[src/rtl/svm_coeff_loader.sv]
// svm_coeff_loader: register-bus master that programs the slidevm coefficient
// memory. Writes LOAD to the mode register, forwards NCOEFF sign-extended
// coefficients to the coefficient port, waits GAPCYC idle cycles, then writes
// RUN. An abort request or a stalled stream writes STOP instead and flags err_o.
module svm_coeff_loader #(
    parameter int          CWIDTH    = 9,
    parameter int          NCOEFF    = 1024,
    parameter int          GAPCYC    = 4,
    parameter int          TIMEOUT   = 4096,
    parameter logic [31:0] MODE_LOAD = 32'd2,
    parameter logic [31:0] MODE_RUN  = 32'd1,
    parameter logic [31:0] MODE_STOP = 32'd0,
    localparam int         CNTW      = $clog2(NCOEFF + 1)
) (
    input  logic              clk,
    input  logic              reset_n,
    input  logic              start_i,
    input  logic              abort_i,
    input  logic              coeff_dv_i,
    input  logic [CWIDTH-1:0] coeff_data_i,
    output logic              coeff_ready_o,
    output logic              addr_rel_o,
    output logic              wr_o,
    output logic [31:0]       datawr_o,
    output logic              busy_o,
    output logic              done_o,
    output logic              err_o,
    output logic [CNTW-1:0]   count_o
);

    localparam int TOW  = $clog2(TIMEOUT);
    localparam int GAPW = $clog2(GAPCYC + 1);

    typedef enum logic [2:0] {
        S_IDLE,
        S_CMD_LOAD,
        S_STREAM,
        S_GAP,
        S_CMD_RUN,
        S_DONE,
        S_CMD_STOP
    } state_t;

    state_t          state;
    logic [TOW-1:0]  to_cnt;
    logic [GAPW-1:0] gap_cnt;
    logic            accept;
    logic            timeout_hit;
    logic            abort_now;
    logic [31:0]     coeff_sext;

    // Ready is the only combinational output; an abort request blocks the offer.
    always_comb begin
        coeff_ready_o = (state == S_STREAM) && (count_o != CNTW'(NCOEFF)) && !abort_i;
        accept        = coeff_ready_o && coeff_dv_i;
        timeout_hit   = (state == S_STREAM) && !accept && (to_cnt == TOW'(TIMEOUT - 1));
        abort_now     = (state != S_IDLE) && (state != S_CMD_STOP) && (abort_i || timeout_hit);
        coeff_sext    = {{(32 - CWIDTH){coeff_data_i[CWIDTH-1]}}, coeff_data_i};
    end

    // Load sequencer with registered bus outputs; the abort path overrides the case.
    always_ff @(posedge clk or negedge reset_n) begin
        if (!reset_n) begin
            state      <= S_IDLE;
            to_cnt     <= '0;
            gap_cnt    <= '0;
            addr_rel_o <= 1'b0;
            wr_o       <= 1'b0;
            datawr_o   <= '0;
            busy_o     <= 1'b0;
            done_o     <= 1'b0;
            err_o      <= 1'b0;
            count_o    <= '0;
        end else begin
            wr_o   <= 1'b0;
            done_o <= 1'b0;
            unique case (state)
                S_IDLE: begin
                    if (start_i) begin
                        state      <= S_CMD_LOAD;
                        busy_o     <= 1'b1;
                        wr_o       <= 1'b1;
                        addr_rel_o <= 1'b0;
                        datawr_o   <= MODE_LOAD;
                        err_o      <= 1'b0;
                        count_o    <= '0;
                    end
                end
                S_CMD_LOAD: begin
                    state  <= S_STREAM;
                    to_cnt <= '0;
                end
                S_STREAM: begin
                    if (accept) begin
                        wr_o       <= 1'b1;
                        addr_rel_o <= 1'b1;
                        datawr_o   <= coeff_sext;
                        count_o    <= count_o + CNTW'(1);
                        to_cnt     <= '0;
                        if (count_o == CNTW'(NCOEFF - 1)) begin
                            state   <= S_GAP;
                            gap_cnt <= '0;
                        end
                    end else begin
                        to_cnt <= to_cnt + TOW'(1);
                    end
                end
                S_GAP: begin
                    if (gap_cnt == GAPW'(GAPCYC)) begin
                        state      <= S_CMD_RUN;
                        wr_o       <= 1'b1;
                        addr_rel_o <= 1'b0;
                        datawr_o   <= MODE_RUN;
                    end else begin
                        gap_cnt <= gap_cnt + GAPW'(1);
                    end
                end
                S_CMD_RUN: begin
                    state  <= S_DONE;
                    done_o <= 1'b1;
                end
                S_DONE: begin
                    state  <= S_IDLE;
                    busy_o <= 1'b0;
                end
                S_CMD_STOP: begin
                    state  <= S_IDLE;
                    busy_o <= 1'b0;
                end
                default: begin
                    state  <= S_IDLE;
                    busy_o <= 1'b0;
                end
            endcase
            if (abort_now) begin
                state      <= S_CMD_STOP;
                wr_o       <= 1'b1;
                addr_rel_o <= 1'b0;
                datawr_o   <= MODE_STOP;
                err_o      <= 1'b1;
                done_o     <= 1'b0;
            end
        end
    end

endmodule
[config.mk]
export PLATFORM = asap7
export DESIGN_NAME = svm_coeff_loader
export DESIGN_NICKNAME = d
export VERILOG_FILES = /design/src/rtl/svm_coeff_loader.sv
export SDC_FILE = /design/constraint.sdc
export NUM_CORES = 1
export LEC_CHECK = 0
export BUFFER_PORTS_ARGS = -buffer_cell BUFx2_ASAP7_75t_R
export CORE_UTILIZATION = 60
export CORNER = WC
export CTS_CLUSTER_SIZE = 40
export DETAILED_ROUTE_END_ITERATION = 6
export PLACE_DENSITY = 0.88
export SLEW_MARGIN = 20
export SYNTH_ARGS = -nofsm -noshare
export SYNTH_HDL_FRONTEND = slang
export SYNTH_SLANG_ARGS = --single-unit
[constraint.sdc]
# times in ps, capacitances in fF
create_clock -name clk -period 1090 [get_ports clk]
set_input_delay 272.5 -clock clk [delete_from_list [all_inputs] [get_ports clk]]
set_output_delay 272.5 -clock clk [all_outputs]
set_load 1 [all_outputs]
# Word-level counts from Yosys, hierarchy flattened
# Cells that the tools add are included.
[totals]
regBits = 66
latchBits = 0
ram_bits = 0
mem_bits_ro = 0
in_bits = 14
mem_count = 0
[classes]
addsub = 3
n_mul = 0
div_mod_pow = 0
magnitude_cmp = 0
n_eq_ne = 17
shift = 0
muxes = 36
bitwise = 1
reduce_logical = 25
[op_table]
columns = ["op", "count"]
rows = [
  ["32-bit 2-to-1 mux", 4],
  ["32-bit one-hot mux with 3 select lines", 1],
  ["3-bit 2-to-1 mux", 8],
  ["12-bit one-hot mux with 2 select lines", 1],
  ["11-bit 2-to-1 mux", 2],
  ["11-bit one-hot mux with 2 select lines", 1],
  ["3-bit one-hot mux with 5 select lines", 1],
  ["1-bit 2-to-1 mux", 13],
  ["12-bit by 1-bit adder with 12-bit output (second input constant)", 1],
  ["12-bit equality test (second input constant)", 1],
  ["12-bit 2-to-1 mux", 1],
  ["3-bit inequality test (second input constant)", 4],
  ["4-bit AND reduction", 3],
  ["11-bit by 1-bit adder with 11-bit output (second input constant)", 1],
  ["11-bit by 10-bit equality test with 1-bit output (second input constant)", 1],
  ["11-bit inequality test (second input constant)", 1],
  ["2-bit nonzero test", 5],
  ["1-bit logical AND", 7],
  ["3-bit by 2-bit equality test with 1-bit output (second input constant)", 2],
  ["3-bit equality test (second input constant)", 2],
  ["2-bit inequality test (second input constant)", 3],
  ["1-bit one-hot mux with 3 select lines", 2],
  ["3-bit one-hot mux with 2 select lines", 1],
  ["2-bit AND reduction", 2],
  ["13 further kinds", 14],
]

# Longest topological paths before layout
# Gate-level depths: netlist (run 1).
[logic_depth]
depth_word = 11
ltp_mapped = 8

# Least setup slack after synthesis (run 1)
# No wires, ideal clock.
[synth_timing]
kind = "input to output"
start = "input port abort_i"
end = "output port coeff_ready_o"
arrival_ps = 327.2
path_slack_ps = 490.3
stages = 2
path_buffers = 0
cell_sequence = "OR3x1 > INVx1"
[synth_between]
elab_chain_cells = 2
[synth_lines]
columns = ["item", "line", "rtl"]
rows = [
  ["start, declared", "18", "input logic abort_i,"],
  ["1-bit zero test", "54", "coeff_ready_o = (state == S_STREAM) && (count_o != CNTW'(NCOEFF)) && !abort_i;"],
  ["1-bit logical AND", "54", ""],
  ["end, declared", "21", "output logic coeff_ready_o,"],
]
# No other way between the ends.

# Final worst setup path (run 1)
[layout_timing]
start = "register state[2]"
end = "output port coeff_ready_o"
[layout_between]
elab_chain_cells = 3
[layout_lines]
columns = ["item", "line", "rtl"]
rows = [
  ["start, declared", "44", "state_t state;"],
  ["start signal, assigned", "64", "state <= S_IDLE;"],
  ["start signal, assigned", "80", "state <= S_CMD_LOAD;"],
  ["start signal, assigned", "90", "state <= S_STREAM;"],
  ["3-bit by 2-bit equality test with 1-bit output", "54", ""],
  ["1-bit logical AND (2 in a row)", "54", ""],
]
# No other way between the ends.

==> flow_summary.ini, run 1 <==
[drt]
wl_m3_um = 330
route.detailed.drc = 0
routed-wl-m4_um = 66
vias_per_cell = 6.47
wl_per_cell_um = 1.66
first_pass_iters = 3
num_vias = 2647
drt-m2-wl_um = 248
drtAntennaViolNets = 0
drt_iter0_drc = 76
drt_wl_total_um = 679

[finish]
seqCellArea_um2 = 16.3
fin_nets = 367
multiInputGateArea_um2 = 16.4
final_cells = 409
area_growth_pct = 16.8
n_fill_cell = 313
fin_util_pct = 73.3
drive_above_1_share_pct = 35.1
n_antenna_cell = 0

[yosys]
synth_top_area_share_pct = 44.2
syn_avg_cell_area_um2 = 0.136
synthCells = 272
ys_seq_area_share_pct = 44.2
ys_ff_latch = 43
yosys.cell_types.count = 34
yosysWarnings = 1
yosys.area.top_type = DFFASRHQNx1
netlist_top_cells_area = DFFASRHQNx1 (44%), BUFx2 (5.5%), INVx1 (4.5%)
netlist_area_um2 = 36.9

[placed_design]
place_inst = 402
preCtsSetupSlack_ps = 418
portBuffers = 62
gp_congestion = 0.543
place_hpwl_um = 535

[clocking]
clockBufferDepth = 2
clock_sinks = 43
postCtsSetupRepairBufs = 0
cts_tree = built
clkTransAtPathRegs_ps = 59
cts_hold_buf = 0
clk_latency_ps = 82
root_buffer = BUFx2
htree_levels = 2
post_cts_resized = 0
cts_buffers = 5

[timing]
post-route-period-util_pct = 65.2
finalMaxSlewViolations = 0
fmax_mhz = 1410
timing.final.ws_setup_ps = 379
finalSetupViolCount = 0
fin_skew_ps = 8.97
min_period_ps = 711
hold_viol_final = 0
setup-tns-final_ps = 0
worst_pin_slew_ps = 229
rsz0062_at_grt = no
slew_headroom_pct = 28.5

[setup_path]
r2r_slack_ps = 513
cp-start-kind = register
crit_path_cell_trace = INVx1 > OR3x1 > OR3x1 > INVx1 > BUFx2
cp.arrival_ps = 439
r2r_cells = 6
cp-end-kind = output pin
path_buf_inv = 3
path_depth = 5
crit_slowest_cell = DFFASRHQNx1
crit_path_max_incr_delay_ps = 157
crit_type = register to output pin
crit_fanout = 12
path_delay_family = flip-flops
critPathRequiredTime_ps = 818

[run_status]
status = completed

[pwr]
ir_drop_mv = 0.922
power_per_cell_area_nw_per_um2 = 3670
p_leak_uw = 0.437
fin_total_pwr_uw = 158

[grt]
grtUsageTotal_pct = 8.63
grt_pass1_vias = 2385
grt_start_max_net_pins = 36
grt_pass1_wl_um = 1100
grt_overflow = 0

[die]
core_area_um2 = 58.8
row_count = 28
die_h_um = 9.84
ioPinCount = 63
initial_utilization_pct = 62.7
dieArea_um2 = 96.8
fp.dieW_um = 9.84

[run]
drv_cap = 0

[hold_path]
hp-class = register to register
whs_path_depth = 1
## Yosys cell counts
master and number:
BUFx3 2, AOI21x1 4, OR4x1 10, AO21x1 18
OR5x1 2, NOR3x1 1, OA21x2 13, OA211x2 7
NAND2x1 13, AOI211x1 1, DFFASRHQNx1 43, XOR2x2 3
AO22x1 1, AO32x1 1, BUFx6f 1, XNOR2x2 3
BUFx2 28, AO22x2 7, OAI21x1 9, INVx2 1
MAJx2 1, NAND3x1 2, TIEHIx1 1, AO21x2 1
AND2x2 7, OR3x1 16, AND5x2 1, AND2x4 1
OR3x2 1, AND4x1 6, INVx1 38, OR2x2 8
AND3x1 10, NOR2x1 11
## metrics by stage
step                      area, um^2  hold WS [ps]
after floorplan                 38.7          88.0
after global placement          42.6          92.9
after detailed placement        42.6          94.8
after global routing            43.1          97.6
final                           43.1          94.5
after CTS                       43.1          93.1
## state kept, by name, summed over array words and instances, names as in the netlist, 3 cells and up
register,cells
count_o,11
to_cnt,12
state,3
datawr_o,9
gap_cnt,3
## worst register-to-register path: stages, from the launching register on
cell and delay [ps]:
DFFASRHQNx1 158, INVx1 58, OR5x1 69, NOR2x1 68
OR3x2 87, AOI21x1 59, AO21x2 51
## path summary, 6_finish.rpt
path / start / to
max: state[2]$_DFFE_PN0P_ / coeff_ready_o
min: to_cnt[2]$_DFFE_PN0P_ / to_cnt[2]$_DFFE_PN0P_
max reg2reg: state[2]$_DFFE_PN0P_ / addr_rel_o$_DFFE_PN0P_
min reg2reg: to_cnt[2]$_DFFE_PN0P_ / to_cnt[2]$_DFFE_PN0P_
min in group asynchronous: reset_n / count_o[3]$_DFFE_PN0P_
max in group asynchronous: reset_n / gap_cnt[0]$_DFFE_PN0P_
## final cells by class
type	count	share of cell area (%)
Clock buffer	6	1.02
Sequential cell	43	37.8
Inverter	39	3.99
Timing Repair Buffer	63	10.7
Multi-Input combinational cell	158	38.2
Tie cell	43	4.37
Tap cell	56	3.79
Clock inverter	1	0.169
## cells by family after synthesis
| kind of cell | Yosys count | share of synthesized area, % |
|---|---|---|
| simple gates | 89 | 23.3 |
| buf+inv | 70 | 11.1 |
| compound gates | 62 | 18.4 |
| flops | 43 | 44.2 |
| xor+xnor | 6 | 2.61 |
| fa+ha+maj | 1 | 0.356 |
| other cells | 1 | 0.119 |
## cell usage in the layout (no fill, tap or decap), drive strengths merged, types with 11 or more instances in the layout
| cell | count |
|---|---|
| BUF | 69 |
| DFFASRHQN | 43 |
| TIEHI | 43 |
| INV | 40 |
| AO21 | 19 |
| OR3 | 17 |
| NAND2 | 13 |
| OA21 | 13 |
| NOR2 | 11 |
## layer usage
layer | track usage (%) | vias to the layer above | share of wire [%]
M1 | - | 1014 | -
M2 | 19.8 | 1398 | 37
M3 | 16.7 | 189 | 49
M4 | 2.70 | 46 | 9.7
M5 | 3.25 | 0 | 5.0
M6 | 0 | 0 | 0
M7 | 0 | - | 0
## power breakdown
part	switching [uW]	leakage, uW	internal [uW]
clock	11.3	0.00672	4.71
sequential	12.7	0.0887	44.6
combinational	42.7	0.342	41.7
total	66.6	0.437	91.0
(Power assumes the default switching activity.)
==> run 2, diff against run 1 <==
--- a/config.mk
+++ b/config.mk
@@ -6,11 +6,11 @@
 export NUM_CORES = 1
 export LEC_CHECK = 0
 export BUFFER_PORTS_ARGS = -buffer_cell BUFx2_ASAP7_75t_R
-export CORE_UTILIZATION = 60
+export CORE_UTILIZATION = 55
 export CORNER = WC
 export CTS_CLUSTER_SIZE = 40
 export DETAILED_ROUTE_END_ITERATION = 6
-export PLACE_DENSITY = 0.88
+export PLACE_DENSITY = 0.81
 export SLEW_MARGIN = 20
 export SYNTH_ARGS = -nofsm -noshare
 export SYNTH_HDL_FRONTEND = slang
==> constraint.sdc (replaced) <==
# times in ps, capacitances in fF
create_clock -name clk -period 700 [get_ports clk]
set_input_delay 175 -clock clk [delete_from_list [all_inputs] [get_ports clk]]
set_output_delay 175 -clock clk [all_outputs]
set_load 1 [all_outputs]
==> run 2 against run 1 <==
Compared with the run above:
- non-clock buffer count rose by 1
- count of clock-buffer cells in the layout did not move
- sequential cell count did not move
- critical endpoint unchanged
==> flow_summary.ini, run 2 (synthesized netlist as in run 1, its figures left out) <==
[setup_path]
cp-end-kind = output pin
critPathRequiredTime_ps = 525
r2r_cells = 6
cp-start-kind = register
cp.arrival_ps = 435
r2r_slack_ps = 134
crit_fanout = 8
r2r_start = count_o[0]$_DFFE_PN0P_
crit_type = register to output pin
r2r_end = addr_rel_o$_DFFE_PN0P_

[timing]
hold_viol_final = 0
fmax_mhz = 1640
post-route-period-util_pct = 87.1
min_period_ps = 610
setup-tns-final_ps = 0
slew_headroom_pct = 33.5
finalMaxSlewViolations = 0
finalSetupViolCount = 0
timing.final.ws_setup_ps = 90.5
fin_skew_ps = 10.0
worst_pin_slew_ps = 213
rsz0062_at_grt = no

[clocking]
clk_latency_ps = 86
clockBufferDepth = 2
cts_buffers = 5
cts_tree = built
postCtsSetupRepairBufs = 0
clock_sinks = 43
htree_levels = 2
clkTransAtPathRegs_ps = 68
post_cts_resized = 0
root_buffer = BUFx2
cts_hold_buf = 0

[hold_path]
hp-class = register to register
whs_path_depth = 1
holdPathEnd = to_cnt[2]$_DFFE_PN0P_
hp-start = to_cnt[2]$_DFFE_PN0P_

[grt]
grtUsageTotal_pct = 8.15
grt_start_max_net_pins = 30
grt_pass1_wl_um = 1090
grt_overflow = 0
grt_pass1_vias = 2465

[finish]
layout_commonest_cell = BUFx2
largest-register = to_cnt
drive_above_1_share_pct = 35.5
fin_nets = 368
final_cell_mix = BUFx2 (69), DFFASRHQNx1 (43), TIEHIx1 (43), INVx1 (38), AO21x1 (18)
area_growth_pct = 18.0
fin_util_pct = 65.9
final_cells = 415
n_antenna_cell = 0
largest_reg_flops = 12
reg.largest.list = to_cnt x12, count_o x11, datawr_o x9

[pwr]
seqPwrFrac_pct = 34.6
switching_share_pct = 41.7
p_leak_uw = 0.443
p_clk_share_pct = 12.5
ir_drop_mv = 1.52
internal_power_uw = 147
combPwrFrac_pct = 52.9
power_switching_uw = 105
power_per_cell_area_nw_per_um2 = 5800

[drt]
drtAntennaViolNets = 0
first_pass_iters = 2
wl_per_cell_um = 1.62
vias_per_cell = 6.51
drt_iter0_drc = 70
drt_wl_total_um = 672
num_vias = 2701
route.detailed.drc = 0

[die]
initial_utilization_pct = 55.8
die_h_um = 10.2
row_count = 30
dieArea_um2 = 104
fp.dieW_um = 10.2
core_area_um2 = 66.0
ioPinCount = 63

[placed_design]
place_hpwl_um = 512
preCtsSetupSlack_ps = 125
place_inst = 407
gp_congestion = 0.557
portBuffers = 62

[run_status]
status = completed

[run]
drv_cap = 0
==> run 2: metal layers <==
| layer | wire length (um) | vias to the layer above | global-route usage [%] |
|---|---|---|---|
| M1 | - | 1017 | - |
| M2 | 251 | 1456 | 18.5 |
| M3 | 313 | 184 | 15.6 |
| M4 | 71 | 44 | 2.70 |
| M5 | 35 | 0 | 3.44 |
| M6 | 0 | 0 | 0 |
| M7 | 0 | - | 0 |
==> run 2: critical path, stage by stage, from the launching register on <==
cell and delay [ps]:
DFFASRHQNx1 131, AND4x1 60, AND5x2 80, OR3x1 37, INVx1 12, BUFx2 29
==> run 2: worst max-delay path by stage <==
stage | start | end | slack [ps]
2_1_floorplan | coeff_dv_i | count_o[5]$_DFFE_PN0P_ | 207
6_report | count_o[0]$_DFFE_PN0P_ | coeff_ready_o | 90
3_3_place_gp | abort_i | addr_rel_o$_DFFE_PN0P_ | 138
5_1_grt | count_o[0]$_DFFE_PN0P_ | coeff_ready_o | 74
4_1_cts | count_o[0]$_DFFE_PN0P_ | coeff_ready_o | 92
3_5_place_dp | abort_i | addr_rel_o$_DFFE_PN0P_ | 125
==> run 2: power by group through the flow <==
stage | Sequential [uW] | Combinational [uW] | Clock [uW]
floorplan | 82.8 | 117 | 0
global placement | 88.1 | 132 | 0
detailed placement | 88.5 | 134 | 0
CTS | 87.1 | 134 | 31.5
global route | 88.8 | 141 | 33.3
finish | 87.3 | 133 | 31.4
==> run 2: through the flow <==
stage | power, uW | hold slack [ps] | instance area (um^2)
4_1_cts | 253 | 92.8 | 43.5
3_5_place_dp | 223 | 94.2 | 42.8
3_3_place_gp | 220 | 92.9 | 42.8
5_1_grt | 263 | 98.0 | 43.5
6_report | 252 | 95.4 | 43.5
2_1_floorplan | 200 | 88.0 | 38.7
==> run 2: area by class of cell <==
type                    instances  area (um^2)
clock buffers                   6        0.569
clock inverters                 2        0.175
fillers                       359         22.5
inverters                      39         1.72
multi-input cells             158         16.4
flip-flops and latches         43         16.3
well taps                      60         1.75
tie cells                      43         1.88
repair buffers                 64         4.67
==> run 3, diff against run 2 <==
--- a/config.mk
+++ b/config.mk
@@ -5,12 +5,14 @@
 export SDC_FILE = /design/constraint.sdc
 export NUM_CORES = 1
 export LEC_CHECK = 0
-export BUFFER_PORTS_ARGS = -buffer_cell BUFx2_ASAP7_75t_R
-export CORE_UTILIZATION = 55
+export ABC_AREA = 1
+export BUFFER_PORTS_ARGS = -buffer_cell BUFx4_ASAP7_75t_R
+export CORE_UTILIZATION = 56
 export CORNER = WC
 export CTS_CLUSTER_SIZE = 40
 export DETAILED_ROUTE_END_ITERATION = 6
-export PLACE_DENSITY = 0.81
+export GPL_ROUTABILITY_DRIVEN = 0
+export PLACE_DENSITY = 0.82
 export SLEW_MARGIN = 20
 export SYNTH_ARGS = -nofsm -noshare
 export SYNTH_HDL_FRONTEND = slang
==> run 3 against run 2 <==
Compared with the run above:
- setup slack improved by 33 ps
- first-iteration DRC count fell by 37%
- clock skew fell by 1.2 ps
- via count is 1.2% higher
- critical endpoint unchanged
- highest routed layer unchanged
- hold slack worse by 15 ps
- sequential share of layout area decreased by 2.8 points
- cell count rose by 6.5%
==> flow_summary.ini, run 3 <==
[drt]
drt_wl_total_um = 676
wl_per_cell_um = 1.53
route.detailed.drc = 0
drtAntennaViolNets = 0
num_vias = 2734
first_pass_iters = 4
vias_per_cell = 6.19
drt_iter0_drc = 44

[die]
dieArea_um2 = 108
ioPinCount = 63
die_h_um = 10.4
fp.dieW_um = 10.4
row_count = 30
initial_utilization_pct = 58.3
core_area_um2 = 67.8

[grt]
grt_start_max_net_pins = 44
grt_overflow = 0
grt_pass1_vias = 2524
grt_pass1_wl_um = 1130
grtUsageTotal_pct = 7.82

[finish]
final_cell_mix = BUFx4 (62), INVx1 (61), DFFASRHQNx1 (43), TIEHIx1 (43), AO21x1 (21)
area_growth_pct = 18.9
layout_commonest_cell = BUFx4
fin_nets = 395
reg.largest.list = to_cnt x12, count_o x11, datawr_o x9
largest_reg_flops = 12
drive_above_1_share_pct = 29.1
multiInputGateArea_um2 = 16.9
n_antenna_cell = 0
n_fill_cell = 368
seqCellArea_um2 = 16.3
largest-register = to_cnt

[setup_path]
critPathRequiredTime_ps = 525
crit_type = register to output pin
cp-end-kind = output pin
r2r_cells = 9
cp-start-kind = register
crit_fanout = 5
cp.arrival_ps = 402

[timing]
finalMaxSlewViolations = 0
slew_headroom_pct = 33.6
rsz0062_at_grt = no
post-route-period-util_pct = 82.4
hold_slack_ps = 80.2
fmax_mhz = 1730
setup-tns-final_ps = 0
worst_pin_slew_ps = 212
min_period_ps = 577
finalSetupViolCount = 0
fin_skew_ps = 8.75
hold_viol_final = 0

[clocking]
postCtsSetupRepairBufs = 0
clock_sinks = 43
post_cts_resized = 0
htree_levels = 2
clockBufferDepth = 2
cts_hold_buf = 0
cts_tree = built
root_buffer = BUFx2
clkTransAtPathRegs_ps = 57
cts_buffers = 5
clk_latency_ps = 80

[yosys]
ys.flop_type = DFFASRHQNx1
ys_seq_area_share_pct = 41.3
syn_avg_cell_area_um2 = 0.127
yosysMostFrequentCell = INVx1
async_flop_share_pct = 100
yosysWarnings = 1
synthCells = 311
synth_top_area_share_pct = 41.3
ys_top_cells_by_count = INVx1 (61), DFFASRHQNx1 (43), BUFx2 (37), AO21x1 (21), NOR2x1 (19)
netlist_area_um2 = 39.5
yosys.area.top_type = DFFASRHQNx1
ys_ff_latch = 43
yosys.cell_types.count = 29
netlist_top_cells_area = DFFASRHQNx1 (41%), BUFx2 (6.8%), INVx1 (6.8%)

[pwr]
p_leak_uw = 0.537
ir_drop_mv = 1.52
power_per_cell_area_nw_per_um2 = 5750

[run]
drv_cap = 0

[placed_design]
portBuffers = 62
place_hpwl_um = 545

[hold_path]
whs_path_depth = 1
hp-class = register to register

[run_status]
status = completed
## run 3: changes by cell type in the layout (fill, tap and decap cells not counted), sizes merged, moves of 8 or more
| cell | previous run | this run |
|---|---|---|
| OR3 | 17 | 6 |
| OR2 | 8 | 0 |
| NOR2 | 11 | 22 |
| AO32 | 1 | 12 |
| OR4 | 10 | 0 |
| INV | 41 | 67 |
## run 3: worst max-delay path: stages, from the launching register on
cell and delay, ps:
DFFASRHQNx1 147, INVx4 30, NOR2x2 34, NAND3x2 27, AOI21x1 34, BUFx4 50
## run 3: final cells by class
cell class,instances,share of cell area (%)
clock inverters,1,0.155
repair buffers,62,13.5
well taps,60,3.72
tie cells,43,4.00
inverters,66,6.48
flip-flops and latches,43,34.7
multi-input cells,160,35.9
clock buffers,7,1.58
## run 3: path summary, 6_finish.rpt
check	from	end	slack [ps]
min	datawr_o[1]$_DFFE_PN0P_	datawr_o[1]$_DFFE_PN0P_	80
min reg2reg	datawr_o[1]$_DFFE_PN0P_	datawr_o[1]$_DFFE_PN0P_	80
max	state[2]$_DFFE_PN0P_	coeff_ready_o	123
max in group asynchronous	reset_n	wr_o$_DFF_PN0_	540
min in group asynchronous	reset_n	to_cnt[2]$_DFFE_PN0P_	110
max reg2reg	to_cnt[0]$_DFFE_PN0P_	state[1]$_DFFE_PN0P_	142
## run 3: metrics by stage
step / instance area (um^2) / util [%] / power [uW] / std cells / setup WS, ps
2_1_floorplan: 41.3 / - / 208 / 353 / 214
4_1_cts: 47.0 / 69.3 / 271 / 442 / 119
3_5_place_dp: 46.2 / 68.1 / 240 / 434 / 148
6_report: 47.0 / 69.3 / 270 / 442 / 123
3_3_place_gp: 46.2 / 68.1 / 238 / 434 / 157
5_1_grt: 47.0 / 69.3 / 281 / 442 / 104
## run 3: kinds of logic after synthesis
| kind of cell | share of synthesized area, % |
|---|---|
| compound gates | 18.9 |
| xor+xnor | 0.812 |
| buf+inv | 15.9 |
| flops | 41.3 |
| other cells | 0.111 |
| simple gates | 23.0 |
## run 3: report_power, final
group | total, uW | switching (uW) | internal [uW]
Clock | 32.0 | 17.3 | 14.7
Combinational | 155 | 79.9 | 75.0
Sequential | 82.8 | 15.3 | 67.4
Total | 270 | 113 | 157
## run 3: per-layer routing
layer | routed length [um] | up-vias | global-route usage (%)
M7 | 0 | - | 0
M6 | 0 | 0 | 0
M5 | 26 | 0 | 2.11
M4 | 74 | 41 | 2.59
M3 | 343 | 184 | 16.6
M2 | 231 | 1459 | 16.7
M1 | - | 1050 | -
